File: config.mk
export PLATFORM = ihp-sg13g2
export DESIGN_NAME = io_bus_responder
export DESIGN_NICKNAME = d
export VERILOG_FILES = /design/src/rtl/io_bus_responder.sv
export SDC_FILE = /design/constraint.sdc
export NUM_CORES = 1
export LEC_CHECK = 0
export BUFFER_PORTS_ARGS = -buffer_cell sg13g2_buf_2
export CAP_MARGIN = 15
export CORE_MARGIN = 20
export CORE_UTILIZATION = 60
export DETAILED_ROUTE_END_ITERATION = 6
export PLACE_DENSITY = 0.95
export SYNTH_ARGS = -nofsm -noshare
export SYNTH_HDL_FRONTEND = slang
export SYNTH_SLANG_ARGS = --single-unit
export TNS_END_PERCENT = 100
File: constraint.sdc
create_clock -name Clock -period 3.5 [get_ports Clock]
set_input_delay 0.175 -clock Clock [delete_from_list [all_inputs] [get_ports Clock]]
set_output_delay 0.175 -clock Clock [all_outputs]
set_load 0.02 [all_outputs]
File: src/rtl/io_bus_responder.sv
// rtl/io_bus_responder.sv - memory-mapped LED/HEX/switch/timer responder with one-cycle read latency
module io_bus_responder #(
  parameter int PRESCALE = 50000
) (
  input  logic        Clock,
  input  logic        Reset,
  input  logic [15:0] ADDR,
  input  logic [15:0] DOUT,
  input  logic        W,
  input  logic [15:0] RAMDATA,
  input  logic [15:0] SW,
  output logic [15:0] DIN,
  output logic        RAMen,
  output logic [15:0] LEDS,
  output logic [15:0] HEXVAL,
  output logic        TIMER_IRQ
);

  localparam logic [15:0] PRE_MAX = 16'(PRESCALE - 1);
  localparam logic [3:0]  SEL_UNMAPPED = 4'hF;

  typedef enum logic {IDLE, RUN} tstate_t;

  logic [3:0]  region;
  logic        wr_led, wr_hex, wr_load, wr_stat;
  logic [15:0] leds_r, hex_r;
  logic [15:0] sw_s1, sw_s2;
  logic [15:0] count, presc;
  logic        done;
  tstate_t     state;
  logic [15:0] read_val, rd_data;
  logic [3:0]  sel_region;
  logic        unused_addr;

  assign region  = ADDR[15:12];
  assign wr_led  = W && (region == 4'h1);
  assign wr_hex  = W && (region == 4'h3);
  assign wr_load = W && (region == 4'h4) && !ADDR[0];
  assign wr_stat = W && (region == 4'h4) && ADDR[0];
  assign RAMen   = W && (region == 4'h0);

  assign unused_addr = &{1'b0, ADDR[11:1]};

  assign LEDS      = leds_r;
  assign HEXVAL    = hex_r;
  assign TIMER_IRQ = done;

  // Peripheral read value from the pre-edge state; the RAM supplies its own registered data.
  always_comb begin
    read_val = 16'h0000;
    case (region)
      4'h1:    read_val = leds_r;
      4'h2:    read_val = sw_s2;
      4'h3:    read_val = hex_r;
      4'h4:    read_val = ADDR[0] ? {14'b0, (state == RUN), done} : count;
      default: read_val = 16'h0000;
    endcase
  end

  // Return-data mux steered by the region latched on the previous edge.
  always_comb begin
    DIN = 16'h0000;
    case (sel_region)
      4'h0:                   DIN = RAMDATA;
      4'h1, 4'h2, 4'h3, 4'h4: DIN = rd_data;
      default:                DIN = 16'h0000;
    endcase
  end

  // Read pipeline stage: latch select and sampled data so peripherals line up with the RAM latency.
  always_ff @(posedge Clock) begin
    if (Reset) begin
      sel_region <= SEL_UNMAPPED;
      rd_data    <= 16'h0000;
    end else begin
      sel_region <= region;
      rd_data    <= read_val;
    end
  end

  // Output registers and the two-flop switch synchronizer.
  always_ff @(posedge Clock) begin
    if (Reset) begin
      leds_r <= 16'h0000;
      hex_r  <= 16'h0000;
      sw_s1  <= 16'h0000;
      sw_s2  <= 16'h0000;
    end else begin
      sw_s1 <= SW;
      sw_s2 <= sw_s1;
      if (wr_led) leds_r <= DOUT;
      if (wr_hex) hex_r  <= DOUT;
    end
  end

  // Countdown timer; expiry is written last so it beats a same-edge STATUS clear, while LOAD beats both.
  always_ff @(posedge Clock) begin
    if (Reset) begin
      state <= IDLE;
      count <= 16'h0000;
      presc <= 16'h0000;
      done  <= 1'b0;
    end else if (wr_load) begin
      count <= DOUT;
      presc <= 16'h0000;
      if (DOUT != 16'h0000) begin
        state <= RUN;
        done  <= 1'b0;
      end else begin
        state <= IDLE;
        done  <= 1'b1;
      end
    end else begin
      if (wr_stat && DOUT[0]) done <= 1'b0;
      if (state == RUN) begin
        if (presc == PRE_MAX) begin
          presc <= 16'h0000;
          count <= count - 16'd1;
          if (count == 16'd1) begin
            done  <= 1'b1;
            state <= IDLE;
          end
        end else begin
          presc <= presc + 16'd1;
        end
      end
    end
  end

endmodule
* Yosys cells after proc, flatten, opt, wreduce, memory -nomap -nowiden
Index checks and enable logic that the tools add are counted.
** Word-level totals
- Register bits :: 118
- Bits in latches :: 0
- RAM bits :: 0
- Bits in read-only memories :: 0
- Bits of input ports :: 67
- Output and inout port bits :: 50
- Word-level logic and storage cells :: 56
- Memories :: 0
** Operators by class
- Add/sub/neg operators :: 2
- Multipliers :: 0
- Div/mod/pow operators :: 0
- $lt $le $gt $ge :: 0
- Equality and inequality tests :: 10
- Shift-type cells :: 0
- Multiplexer cells :: 18
- Bitwise logic cells :: 0
- Reduce and logical (&&, ||, !) cells :: 16
** Operator list (count)
- 16-bit 2-to-1 mux :: 5
- 16-bit case mux with 4 select lines :: 1
- 16-bit case mux with 2 select lines :: 1
- 16-bit by 1-bit adder with 16-bit output, second input constant :: 1
- 16-bit by 1-bit equality test with 1-bit output, second input constant :: 1
- 16-bit equality test, second input constant :: 1
- 4-bit by 2-bit equality test with 1-bit output, second input constant :: 4
- 16-bit nonzero test :: 1
- 16-bit by 1-bit subtractor with 16-bit output, second input constant :: 1
- 1-bit 2-to-1 mux :: 11
- 4-bit by 1-bit equality test with 1-bit output, second input constant :: 2
- 4-bit by 3-bit equality test with 1-bit output, second input constant :: 2
- 4-bit zero test :: 2
- 1-bit logical AND :: 7
- 2-bit nonzero test :: 2
- 4-bit OR reduction :: 1
- 2-bit AND reduction :: 1
- 2-bit OR reduction :: 1
- 1-bit zero test :: 1

* Longest topological paths before layout
Gate-level depths: netlist of run 1.
- Word-level depth :: 9
- Mapped depth :: 8
- Gate-level depth less buffers :: 5

* Worst setup path before layout of run 1
OpenSTA, ideal clock, no wires.
- Path type :: reg2reg
- Start :: reg count[3]
- End :: reg count[11]
- Library setup time :: 0.119 ns
- Arrival time :: 1.069 ns
- Required time :: 3.381 ns
- Setup slack :: 2.312 ns
- Stages on the path, launching flop included :: 6
- Path buffers :: 0
- Clock period less this slack :: 1.188 ns
- Path through :: dfrbpq_1 -> or4_1 -> nor4_2 -> and4_1 -> mux2_1 -> a21o_1
** On the way
- Word-level cells in the longest chain between the ends :: 4
** RTL lines
- from (decl) :: RTL line 28 : logic [15:0] count, presc;
- from (signal assigned) :: RTL line 118 : count <= count - 16'd1;
- 16-bit by 1-bit subtractor with 16-bit output :: RTL line 118
- 16-bit 2-to-1 mux :: RTL line 116 : if (presc == PRE_MAX) begin
- 16-bit 2-to-1 mux :: RTL line 115 : if (state == RUN) begin
- 16-bit 2-to-1 mux :: RTL line 103 : end else if (wr_load) begin
No other way between the ends. The select of a mux whose other input is x is not followed.
A chain may end at the register's enable or synchronous reset.

* Final worst setup path of run 1
- Start :: reg sel_region[0]
- End :: out DIN[12]
** On the way
- Word-level cells in the longest chain between the ends :: 3
- Elaborated cells on any way between the ends :: 7
- Classes of those cells :: eq/ne: 4; mux: 1; reduce/logical: 2
** RTL lines
- from (decl) :: RTL line 32 : logic [3:0] sel_region;
- from (signal assigned) :: RTL line 76 : sel_region <= region;
- 4-bit by 1-bit equality test with 1-bit output (tied with other cells) :: RTL line 63 : case (sel_region)
- 4-bit OR reduction :: RTL line 63
- 16-bit case mux with 2 select lines (*) :: RTL line 63
- to (decl) :: RTL line 12 : output logic [15:0] DIN,
Every way passes the cells marked *; elsewhere a longest branch is shown, timed or not.

==> metrics.log, run 1 <==
INFO  metric status = finished, violations left
INFO  metric failed_checks = fanout limit
INFO  metric final_core_utilization = 82.9%
INFO  metric detailedPlacementHpwl = 17600 um
INFO  metric chipWidth = 170 um
INFO  metric sequential_share_of_the_synthesized_area = 57.4%
INFO  metric dr_wl_metal3 = 10200 um
INFO  metric ys_warn_count = 1
INFO  metric r2r_start = state
INFO  metric post_synth_inst_count = 574
INFO  metric cp-start-kind = flip-flop
INFO  metric tap_cells = 0
INFO  metric tritoncts = done
INFO  metric clock_latency = 440 ps
INFO  metric min_period = roughly 1800 ps
INFO  metric totalWireLength = 29200 um
INFO  metric slew-limit-headroom = 81.0%
INFO  metric final_min_period_over_clock_period = 52.6%
INFO  metric worst_slew_pin_slew = 476 ps
INFO  metric drt_pass1_iterations = 6
INFO  metric grt_usage = 13.7%
INFO  metric cts_setup_buffers = 0
INFO  metric finalWeightedCongestion = 0.570
INFO  metric clkSinkCount = 118
INFO  metric metal4WireLength = 4620 um
INFO  metric vias_in_the_first_global_route = 5564
INFO  metric power_leakage = between 200 and 300 nW
INFO  metric worst_hold_path_type = primary input to flip-flop
INFO  metric setup_total_negative_slack = 0 ps
INFO  metric post_cts.resized_instances = 0
INFO  metric grt_setup_unrepaired = false
INFO  metric finalHoldViolCount = 0
INFO  metric post_route_cells_drive_above_1_share = a little under a fifth
INFO  metric final_antenna_net_count = 0
INFO  metric syn_area = 10100 um2
INFO  metric max_clock_freq = 543 MHz
INFO  metric net_count_of_the_finished_layout = around 950
INFO  metric h-tree-depth = 5
INFO  metric initial_core_util = 62.6%
INFO  metric synth_area_leader_cell = sg13g2_dfrbpq_1
INFO  metric core_region_area = 16100 um2
INFO  metric design.portCount = 117
INFO  metric die_height = ~170 um
INFO  metric worst_hold_margin = 70.9 ps
INFO  metric num_antenna_cells = 0
INFO  metric clock_skew = 15.7 ps
INFO  metric cts-root-to-sink-buffers = 3
INFO  metric timing.setup.critical_path_class = flip-flop to output port
INFO  metric route.vias.total = between 5000 and 6000
INFO  metric cts.reportedPaths.clkPinSlew = 30 ps
INFO  metric yosys.area.top_type_share = a little under three fifths
INFO  metric placementRows = 33
INFO  metric port_buffers = 105
INFO  metric timing.critical_path.fanout_max = 8
INFO  metric initialDrtViolationCount = 551
INFO  metric antenna_found_initial = 0
INFO  metric ratio_of_routed_vias_to_standard_cells = between 6 and 7
INFO  metric cp.required = 3320 ps
INFO  metric drv_fanout = 1
INFO  metric master_of_the_slowest_instance_on_the_critical_path = sg13g2_buf_1
INFO  metric grt_max_degree = 17
INFO  metric cts_buffer_count = 49
INFO  metric synth.area.top_cells = sg13g2_dfrbpq_1 (57%), sg13g2_nand2_1 (6.1%), sg13g2_a21oi_1 (5.4%), sg13g2_a22oi_1 (4.7%), sg13g2_nor2b_1 (3.0%)
INFO  metric ir_worst_vdd = 4.69 mV
INFO  metric ys_seq_elements = 118
INFO  metric dieArea = 28800 um2
INFO  metric power_density = 235 nW/um2
INFO  metric critPathLaunch = sel_region[0]
INFO  metric finalSetupViolCount = 0
INFO  metric area_growth_syn_to_layout = 32.5%
INFO  metric critical-path-max-stage-delay = 230 ps
INFO  metric timing.critical_path.arrival = 1670 ps
INFO  metric ys_types = 34
INFO  metric hold_buffers = 37
INFO  metric fin_ws = 1660 ps
INFO  metric worstSetupEndpointType = output port
INFO  metric route.layer.metal2.wl = roughly 14000 um
INFO  metric clk_root_buffer_cell = sg13g2_buf_4
INFO  metric detail_route.wl_per_cell = 32.6 um
INFO  metric cp_cell_sequence = nor2_1 > xor2_1 > nor2_1 > buf_1 > buf_1 > a22oi_1 > inv_1 > buf_2
INFO  metric drv.max_cap_violation_count = 0
INFO  metric grt_overflow = 0
INFO  metric grt_first_pass_wirelength = about 43000 um
INFO  metric detail_route.drc_violations = 0
INFO  metric hp-start = ADDR[0]
INFO  metric syn-mean-instance-area = about 18 um2
INFO  metric pre_cts_ws = 1880 ps
INFO  metric report.final.slew_viol_count = 0
[placed cells by master, fill, tap and decap left out, drive strengths merged, types with 6 or more instances in the layout]
cell type and n:
nand3 21, nand2 85, mux2 6, nor2 30, nor4 14, nor2b 33
o21ai 13, nand4 16, a21oi 60, buf 196, a22oi 44, inv 35
xor2 19, and2 6, dlygate4sd3 37, nor3 7, tiehi 118, xnor2 8
dfrbpq 118
[critical path: cells and delay by family, from the launching register on]
family / cells / cell delay, ps
simple gates: 2 / 210
flops: 1 / 180
compound gates: 1 / 140
buf+inv: 4 / 640
xor+xnor: 1 / 90
[path summary, 6_finish.rpt]
check                    to  slack [ps]  cells past startpoint
setup / recovery    DIN[12]        1660                      8
hold / removal    TIMER_IRQ          70                      4
setup reg to reg   count[7]        1910                      6
hold reg to reg    sw_s2[4]         260                      1
[cell usage after synthesis (all sizes together)]
| cell type | number |
|---|---|
| a21o | 3 |
| a21oi | 60 |
| a221oi | 2 |
| a22oi | 44 |
| and2 | 6 |
| and3 | 3 |
| and4 | 3 |
| buf | 40 |
| dfrbpq | 118 |
| inv | 25 |
| mux2 | 6 |
| nand2 | 85 |
| nand2b | 4 |
| nand3 | 21 |
| nand3b | 2 |
| nand4 | 16 |
| nor2 | 30 |
| nor2b | 33 |
| nor3 | 7 |
| nor4 | 14 |
| o21ai | 13 |
| or2 | 5 |
| or3 | 1 |
| or4 | 5 |
| tiehi | 1 |
| xnor2 | 8 |
| xor2 | 19 |
[flip-flops by register name, indices dropped and copies added (netlist names)]
name / flops
HEXVAL: 16
LEDS: 16
TIMER_IRQ: 1
count: 16
presc: 16
rd_data: 16
sel_region: 4
state: 1
sw_s1: 16
sw_s2: 16
[report_power, final]
group | internal, mW | total, mW | switching, mW
combinational | 0.0612 | 0.145 | 0.0839
sequential | 1.85 | 1.86 | 0.00962
clock | 0.687 | 1.14 | 0.451
[cell type report]
class                           instances  area [um2]
Clock buffer                           49         856
Multi-Input combinational cell        390        3810
Clock inverter                         10        54.4
Sequential cell                       118        5780
Timing Repair Buffer                  184        1860
Tie cell                              118         856
Fill cell                             493        2750
Inverter                               25         136
[through the flow]
stage	power, mW	instance area, um2	std cells
2_1_floorplan	1.93	10900	691
3_3_place_gp	1.97	11800	798
3_5_place_dp	1.98	11800	798
4_1_cts	3.10	13400	894
5_1_grt	3.21	13400	894
6_report	3.14	13400	894
[logic make-up after synthesis]
kind of cell	after synthesis	synth area share, %
AND/OR/NAND/NOR	235	20.8
multiplexers	6	1.10
other	1	0.0720
buffers and inverters	65	4.75
flip-flops	118	57.4
XOR/XNOR	27	3.89
AO/OA/AOI/OAI	122	12.0
[per-layer routing]
metal / track usage (%) / up-vias / part of all wire, %
Metal1: - / 2605 / -
Metal3: 16.4 / 599 / 35
Metal2: 37.4 / 2671 / 49
Metal4: 4.08 / 22 / 16
Metal5: 0.0494 / - / 0.54
Note: power is estimated with default switching activity, not from simulation.
==> run 2: changes to the inputs <==
--- a/config.mk
+++ b/config.mk
@@ -5,12 +5,13 @@
 export SDC_FILE = /design/constraint.sdc
 export NUM_CORES = 1
 export LEC_CHECK = 0
+export ABC_AREA = 1
 export BUFFER_PORTS_ARGS = -buffer_cell sg13g2_buf_2
 export CAP_MARGIN = 15
 export CORE_MARGIN = 20
-export CORE_UTILIZATION = 60
+export CORE_UTILIZATION = 55
 export DETAILED_ROUTE_END_ITERATION = 6
-export PLACE_DENSITY = 0.95
+export PLACE_DENSITY = 0.92
 export SYNTH_ARGS = -nofsm -noshare
 export SYNTH_HDL_FRONTEND = slang
 export SYNTH_SLANG_ARGS = --single-unit
==> constraint.sdc (replaced) <==
create_clock -name Clock -period 1.8 [get_ports Clock]
set_input_delay 0.09 -clock Clock [delete_from_list [all_inputs] [get_ports Clock]]
set_output_delay 0.09 -clock Clock [all_outputs]
set_load 0.02 [all_outputs]
==> run 2 against run 1 <==
Effect of this change: setup slack lost 1500 ps; synthesized cell count grew 9.9%; design area grew 1.5%; die area grew 7.2%; first-iteration DRC count shrank 18%; global-route usage shrank 3.3 points; power grew 93%; critical path type unchanged; clock-buffer cell count is the same; utilization shrank 7.2 points; the flow still finishes with violations (fanout limit); flip-flop and latch count is the same; non-clock buffer count grew 6; clock power grew 88%.
==> metrics.log, run 2 <==
INFO  metric status = finished, violations left
INFO  metric failed_checks = fanout limit
INFO  metric switching_share = 16.3%
INFO  metric drv.max_cap_violation_count = 0
INFO  metric master_of_the_slowest_instance_on_the_critical_path = sg13g2_nor2b_1
INFO  metric antenna_found_initial = 0
INFO  metric grt_usage = about 10%
INFO  metric tritoncts = done
INFO  metric place_area = 12000 um2
INFO  metric detail_route.wl_per_cell = 24.6 um
INFO  metric ratio_of_routed_vias_to_standard_cells = 5.86
INFO  metric min_period = 1600 ps
INFO  metric pre_cts_ws = 402 ps
INFO  metric ir_worst_vdd = 12.0 mV
INFO  metric ys_warn_count = 1
INFO  metric net_count_of_the_finished_layout = 1025
INFO  metric cts-root-to-sink-buffers = 3
INFO  metric grt_overflow = 0
INFO  metric finalSetupViolCount = 0
INFO  metric hold_buffers = 39
INFO  metric detailedPlacementHpwl = between 15000 and 20000 um
INFO  metric h-tree-depth = 5
INFO  metric clkSinkCount = 118
INFO  metric total_power = 6.05 mW
INFO  metric chipWidth = 176 um
INFO  metric worst_slew_pin_slew = 318 ps
INFO  metric syn-mean-instance-area = about 16 um2
INFO  metric drv_fanout = 1
INFO  metric final_min_period_over_clock_period = 88.9%
INFO  metric synth_most_common_cell = sg13g2_dfrbpq_1
INFO  metric internal = slightly above 5 mW
INFO  metric total_switching_power = just under 1 mW
INFO  metric power_density = 446 nW/um2
INFO  metric pwr-share-seq = 59.8%
INFO  metric yosys.area.top_type_share = 57.2%
INFO  metric post_synth_inst_count = 631
INFO  metric power_frac_clock = about a third
INFO  metric detail_route.drc_violations = 0
INFO  metric final_antenna_net_count = 0
INFO  metric die_height = between 150 and 200 um
INFO  metric timing.critical_path.arrival = 1510 ps
INFO  metric drt_pass1_iterations = 5
INFO  metric post_route_cells_drive_above_1_share = 18.2%
INFO  metric finish.cell_count_without_fillers = 966
INFO  metric top_library_cells_by_usage_in_the_layout_fill_and_taps_aside = sg13g2_dfrbpq_1 (118), sg13g2_tiehi (118), sg13g2_buf_2 (105), sg13g2_inv_1 (89), sg13g2_a21oi_1 (79)
INFO  metric cts.reportedPaths.clkPinSlew = around 40 ps
INFO  metric cts_buffer_count = 49
INFO  metric metal4WireLength = 2230 um
INFO  metric grt_setup_unrepaired = false
INFO  metric initialDrtViolationCount = about 450
INFO  metric core_region_area = 17900 um2
INFO  metric tap_cells = 0
INFO  metric totalWireLength = 23800 um
INFO  metric cts_setup_buffers = 0
INFO  metric initial_core_util = 56.5%
INFO  metric placementRows = 35
INFO  metric post-place-cells = 868
INFO  metric route.vias.total = roughly 5700
INFO  metric dr_wl_metal3 = 9750 um
INFO  metric cp_cell_sequence = nor3_1 > nor2b_1 > buf_1 > nand2_1 > o21ai_1 > buf_2
INFO  metric sequential_share_of_the_synthesized_area = between 50% and 60%
INFO  metric timing.setup.critical_path_class = flip-flop to output port
INFO  metric clock_skew = around 15 ps
INFO  metric critical-path-max-stage-delay = 270 ps
INFO  metric worst_hold_path_type = primary input to flip-flop
INFO  metric worstSetupEndpointType = output port
INFO  metric area_growth_syn_to_layout = 34.0%
INFO  metric num_antenna_cells = 0
INFO  metric design.portCount = approximately 120
INFO  metric report.final.slew_viol_count = 0
INFO  metric timing.critical_path.buf_inv = 2
INFO  metric ys_types = 30
INFO  metric path_delay_family = simple AND/OR/NAND/NOR gates
INFO  metric max_clock_freq = 625 MHz
INFO  metric cp-start-kind = flip-flop
INFO  metric slew-limit-headroom = 87.3%
INFO  metric route.layer.metal2.wl = 11800 um
INFO  metric synth.area.top_cells = sg13g2_dfrbpq_1 (57%), sg13g2_a21oi_1 (7.1%), sg13g2_o21ai_1 (4.9%), sg13g2_nand2_1 (4.8%), sg13g2_inv_1 (4.3%)
INFO  metric dieArea = ~31000 um2
INFO  metric grt_first_pass_wirelength = 36400 um
INFO  metric grt_max_degree = 17
INFO  metric finalInstanceArea = around 14000 um2
INFO  metric clk_root_buffer_cell = sg13g2_buf_4
INFO  metric finalWeightedCongestion = 0.542
INFO  metric fillers = between 600 and 700
INFO  metric setup_total_negative_slack = 0 ps
INFO  metric clock_latency = 440 ps
INFO  metric comb_power_share = just under 5%
INFO  metric port_buffers = 105
INFO  metric ys_seq_elements = 118
INFO  metric timing.critical_path.fanout_max = 8
INFO  metric synth-main-ff-cell = sg13g2_dfrbpq_1
INFO  metric fin_ws = 199 ps
INFO  metric power_leakage = between 300 and 400 nW
INFO  metric finalHoldViolCount = 0
INFO  metric syn_area = 10100 um2
INFO  metric synth_area_leader_cell = sg13g2_dfrbpq_1
INFO  metric cell_types_with_the_highest_counts_after_synthesis = sg13g2_dfrbpq_1 (118), sg13g2_a21oi_1 (79), sg13g2_inv_1 (79)
INFO  metric cp.required = 1710 ps
INFO  metric post_cts.resized_instances = 0
INFO  metric vias_in_the_first_global_route = ~5300
-- run 2: logic make-up after synthesis --
group	synth area share [%]
simple gates	19.6
compound gates	15.7
flops	57.2
buf+inv	7.16
xor+xnor	0.287
other cells	0.0718
-- run 2: layout make-up --
| type | count | area (um2) | area share, % |
|---|---|---|---|
| flip-flops and latches | 118 | 5780 | 42.7 |
| inverters | 85 | 477 | 3.52 |
| multi-input cells | 396 | 3600 | 26.6 |
| clock inverters | 10 | 54.4 | 0.402 |
| clock buffers | 49 | 856 | 6.32 |
| repair buffers | 190 | 1920 | 14.2 |
| tie cells | 118 | 856 | 6.32 |
-- run 2: final timing paths --
check / startpoint / endpoint / slack, ps / cells past startpoint
max: sel_region[0] / DIN[7] / 200 / 6
min reg2reg: sw_s1[14] / sw_s2[14] / 260 / 1
max reg2reg: count[1] / count[15] / 300 / 7
min: SW[13] / sw_s1[13] / 190 / 3
-- run 2: per-stage QoR --
step	hold WS (ps)	utilization [%]
finish	186	75.7
global route	155	75.7
CTS	171	75.7
detailed placement	243	67.0
global placement	243	67.0
floorplan	180	-
-- run 2: worst min-delay path, cell delays in order --
cell                  delay (ps)
sg13g2_dlygate4sd3_1         360
sg13g2_buf_2                  70
sg13g2_nor2b_1                60
-- run 2: metal layers --
| layer | track usage (%) | vias up | part of all wire (%) |
|---|---|---|---|
| Metal1 | - | 2747 | - |
| Metal2 | 28.0 | 2509 | 50 |
| Metal3 | 14.6 | 396 | 41 |
| Metal4 | 0.559 | 9 | 9.4 |
| Metal5 | 0 | - | 0.16 |
-- run 2: power groups by stage --
stage	Combinational [mW]	Sequential [mW]	Clock (mW)
floorplan	0.123	3.66	0
global placement	0.220	3.65	0
detailed placement	0.227	3.65	0
CTS	0.282	3.62	2.13
global route	0.321	3.62	2.28
finish	0.296	3.62	2.14
==> run 3: changes to the inputs <==
--- a/config.mk
+++ b/config.mk
@@ -9,9 +9,9 @@
 export BUFFER_PORTS_ARGS = -buffer_cell sg13g2_buf_2
 export CAP_MARGIN = 15
 export CORE_MARGIN = 20
-export CORE_UTILIZATION = 55
+export CORE_UTILIZATION = 40
 export DETAILED_ROUTE_END_ITERATION = 6
-export PLACE_DENSITY = 0.92
+export PLACE_DENSITY = 0.73
 export SYNTH_ARGS = -nofsm -noshare
 export SYNTH_HDL_FRONTEND = slang
 export SYNTH_SLANG_ARGS = --single-unit
==> run 3 against run 2 <==
Effect of this change: non-clock buffer count is 4 lower; first-iteration DRC count decreased by 43%; routed wire length down 8.5%; clock-buffer cell count is the same; fmax rose by 6.3%; critical path depth stayed put; clock skew fell by 6.5 ps; combinational power down 4%; utilization decreased by 18 points; flip-flop and latch count unchanged; clock power grew 71%; sequential share of layout area decreased by 1.8 points; the run still ends with fanout limit unresolved.
==> metrics.log, run 3 (synthesis gave the netlist of run 2 again) <==
INFO  metric worst_slew_pin_slew = between 300 and 400 ps
INFO  metric timing.critical_path.fanout_max = 8
INFO  metric fin_ws = 294 ps
INFO  metric port_buffers = 105
INFO  metric worst_hold_margin = 13.7 ps
INFO  metric cts-root-to-sink-buffers = 3
INFO  metric worstSetupEndpointType = output port
INFO  metric die_height = approximately 200 um
INFO  metric grt_first_pass_wirelength = 33300 um
INFO  metric worst_hold_path_type = primary input to flip-flop
INFO  metric drt_pass1_iterations = 4
INFO  metric timing.setup.critical_path_class = flip-flop to output port
INFO  metric failed_checks = fanout limit
INFO  metric totalWireLength = 21800 um
INFO  metric ff2ff_setup_slack = between 400 and 500 ps
INFO  metric tap_cells = 0
INFO  metric slew-limit-headroom = between 80% and 90%
INFO  metric pre_cts_ws = 410 ps
INFO  metric placementRows = 41
INFO  metric clock_skew = between 8 and 9 ps
INFO  metric cts_buffer_count = 49
INFO  metric h-tree-depth = 5
INFO  metric core_region_area = 24500 um2
INFO  metric grt_overflow = 0
INFO  metric antenna_found_initial = 0
INFO  metric final_antenna_net_count = 0
INFO  metric ratio_of_routed_vias_to_standard_cells = 5.23
INFO  metric cts_setup_buffers = 0
INFO  metric detail_route.drc_violations = 0
INFO  metric route.vias.total = between 5000 and 6000
INFO  metric finalWeightedCongestion = 0.515
INFO  metric detail_route.wl_per_cell = around 23 um
INFO  metric power_density = 536 nW/um2
INFO  metric cts.reportedPaths.clkPinSlew = roughly 20 ps
INFO  metric top_library_cells_by_usage_in_the_layout_fill_and_taps_aside = sg13g2_dfrbpq_1 (118), sg13g2_tiehi (118), sg13g2_buf_2 (106), sg13g2_inv_1 (89), sg13g2_a21oi_1 (79)
INFO  metric grt_usage = 7.36%
INFO  metric power_leakage = 746 nW
INFO  metric final_min_period_over_clock_period = between 80% and 90%
INFO  metric finalSetupViolCount = 0
INFO  metric post_route_cells_drive_above_1_share = a little under a fifth
INFO  metric design.portCount = between 100 and 150
INFO  metric timing.critical_path.arrival = 1420 ps
INFO  metric detailedPlacementHpwl = roughly 17000 um
INFO  metric clock_latency = ~360 ps
INFO  metric tritoncts = done
INFO  metric chipWidth = approximately 200 um
INFO  metric vias_in_the_first_global_route = about 5200
INFO  metric initialDrtViolationCount = 257
INFO  metric min_period = between 1500 and 2000 ps
INFO  metric ir_worst_vdd = 19.6 mV
INFO  metric area_growth_syn_to_layout = 39.8%
INFO  metric cp-start-kind = flip-flop
INFO  metric report.final.slew_viol_count = 0
INFO  metric dieArea = 39600 um2
INFO  metric net_count_of_the_finished_layout = approximately 1000
INFO  metric grt_setup_unrepaired = false
INFO  metric setup_total_negative_slack = 0 ps
INFO  metric grt_max_degree = 17
INFO  metric num_antenna_cells = 0
INFO  metric fillers = approximately 1300
INFO  metric status = finished, violations left
INFO  metric finalHoldViolCount = 0
INFO  metric initial_core_util = 41.2%
INFO  metric drv.max_cap_violation_count = 0
INFO  metric clk_root_buffer_cell = sg13g2_buf_8
INFO  metric cp.required = 1710 ps
INFO  metric max_clock_freq = 664 MHz
INFO  metric clkSinkCount = between 100 and 150
INFO  metric drv_fanout = 1
[run 3: path summary, 6_finish.rpt]
path,startpoint,endpoint,cells past startpoint
max,sel_region[0],DIN[9],6
min,Reset,presc[13],4
max reg2reg,presc[0],count[10],8
min reg2reg,sw_s1[9],sw_s2[9],1
[run 3: cell type report]
type,count,area (um2),area share (%)
clock inverter,10,54.4,0.385
tie,118,856,6.05
timing repair buffer,186,1870,13.2
multi-input combinational,396,3600,25.5
clock buffer,49,1500,10.6
inverter,85,477,3.37
sequential,118,5780,40.9
[run 3: routing by layer]
layer,vias up,wire [um],GRT usage [%]
Metal1,2742,-,-
Metal4,0,739,0.181
Metal3,111,10000,12.2
Metal5,-,0,0
Metal2,2174,11000,17.7
[run 3: what timing repair did]
item,CTS,global route
resized for setup,0,0
hold endpoints to repair,59,0
hold buffers,36,0
[run 3: power by group]
group          total, mW  switching [mW]  internal (mW)
logic              0.285           0.158          0.127
registers           3.63          0.0184           3.61
clock network       3.67            1.02           2.64
[run 3: critical path: stages (launching register included)]
cell and delay, ps:
sg13g2_dfrbpq_1 170, sg13g2_nor3_1 140, sg13g2_nor2b_1 280, sg13g2_buf_1 210
sg13g2_nand2_1 80, sg13g2_o21ai_1 50, sg13g2_buf_2 130
[run 3: per-stage QoR]
step	cells	cell area (um2)	power, mW	util (%)
3_3_place_gp	867	12000	3.88	48.9
2_1_floorplan	748	11000	3.78	-
5_1_grt	962	14100	7.78	57.6
3_5_place_dp	867	12000	3.88	48.9
4_1_cts	962	14100	7.61	57.6
6_report	962	14100	7.58	57.6
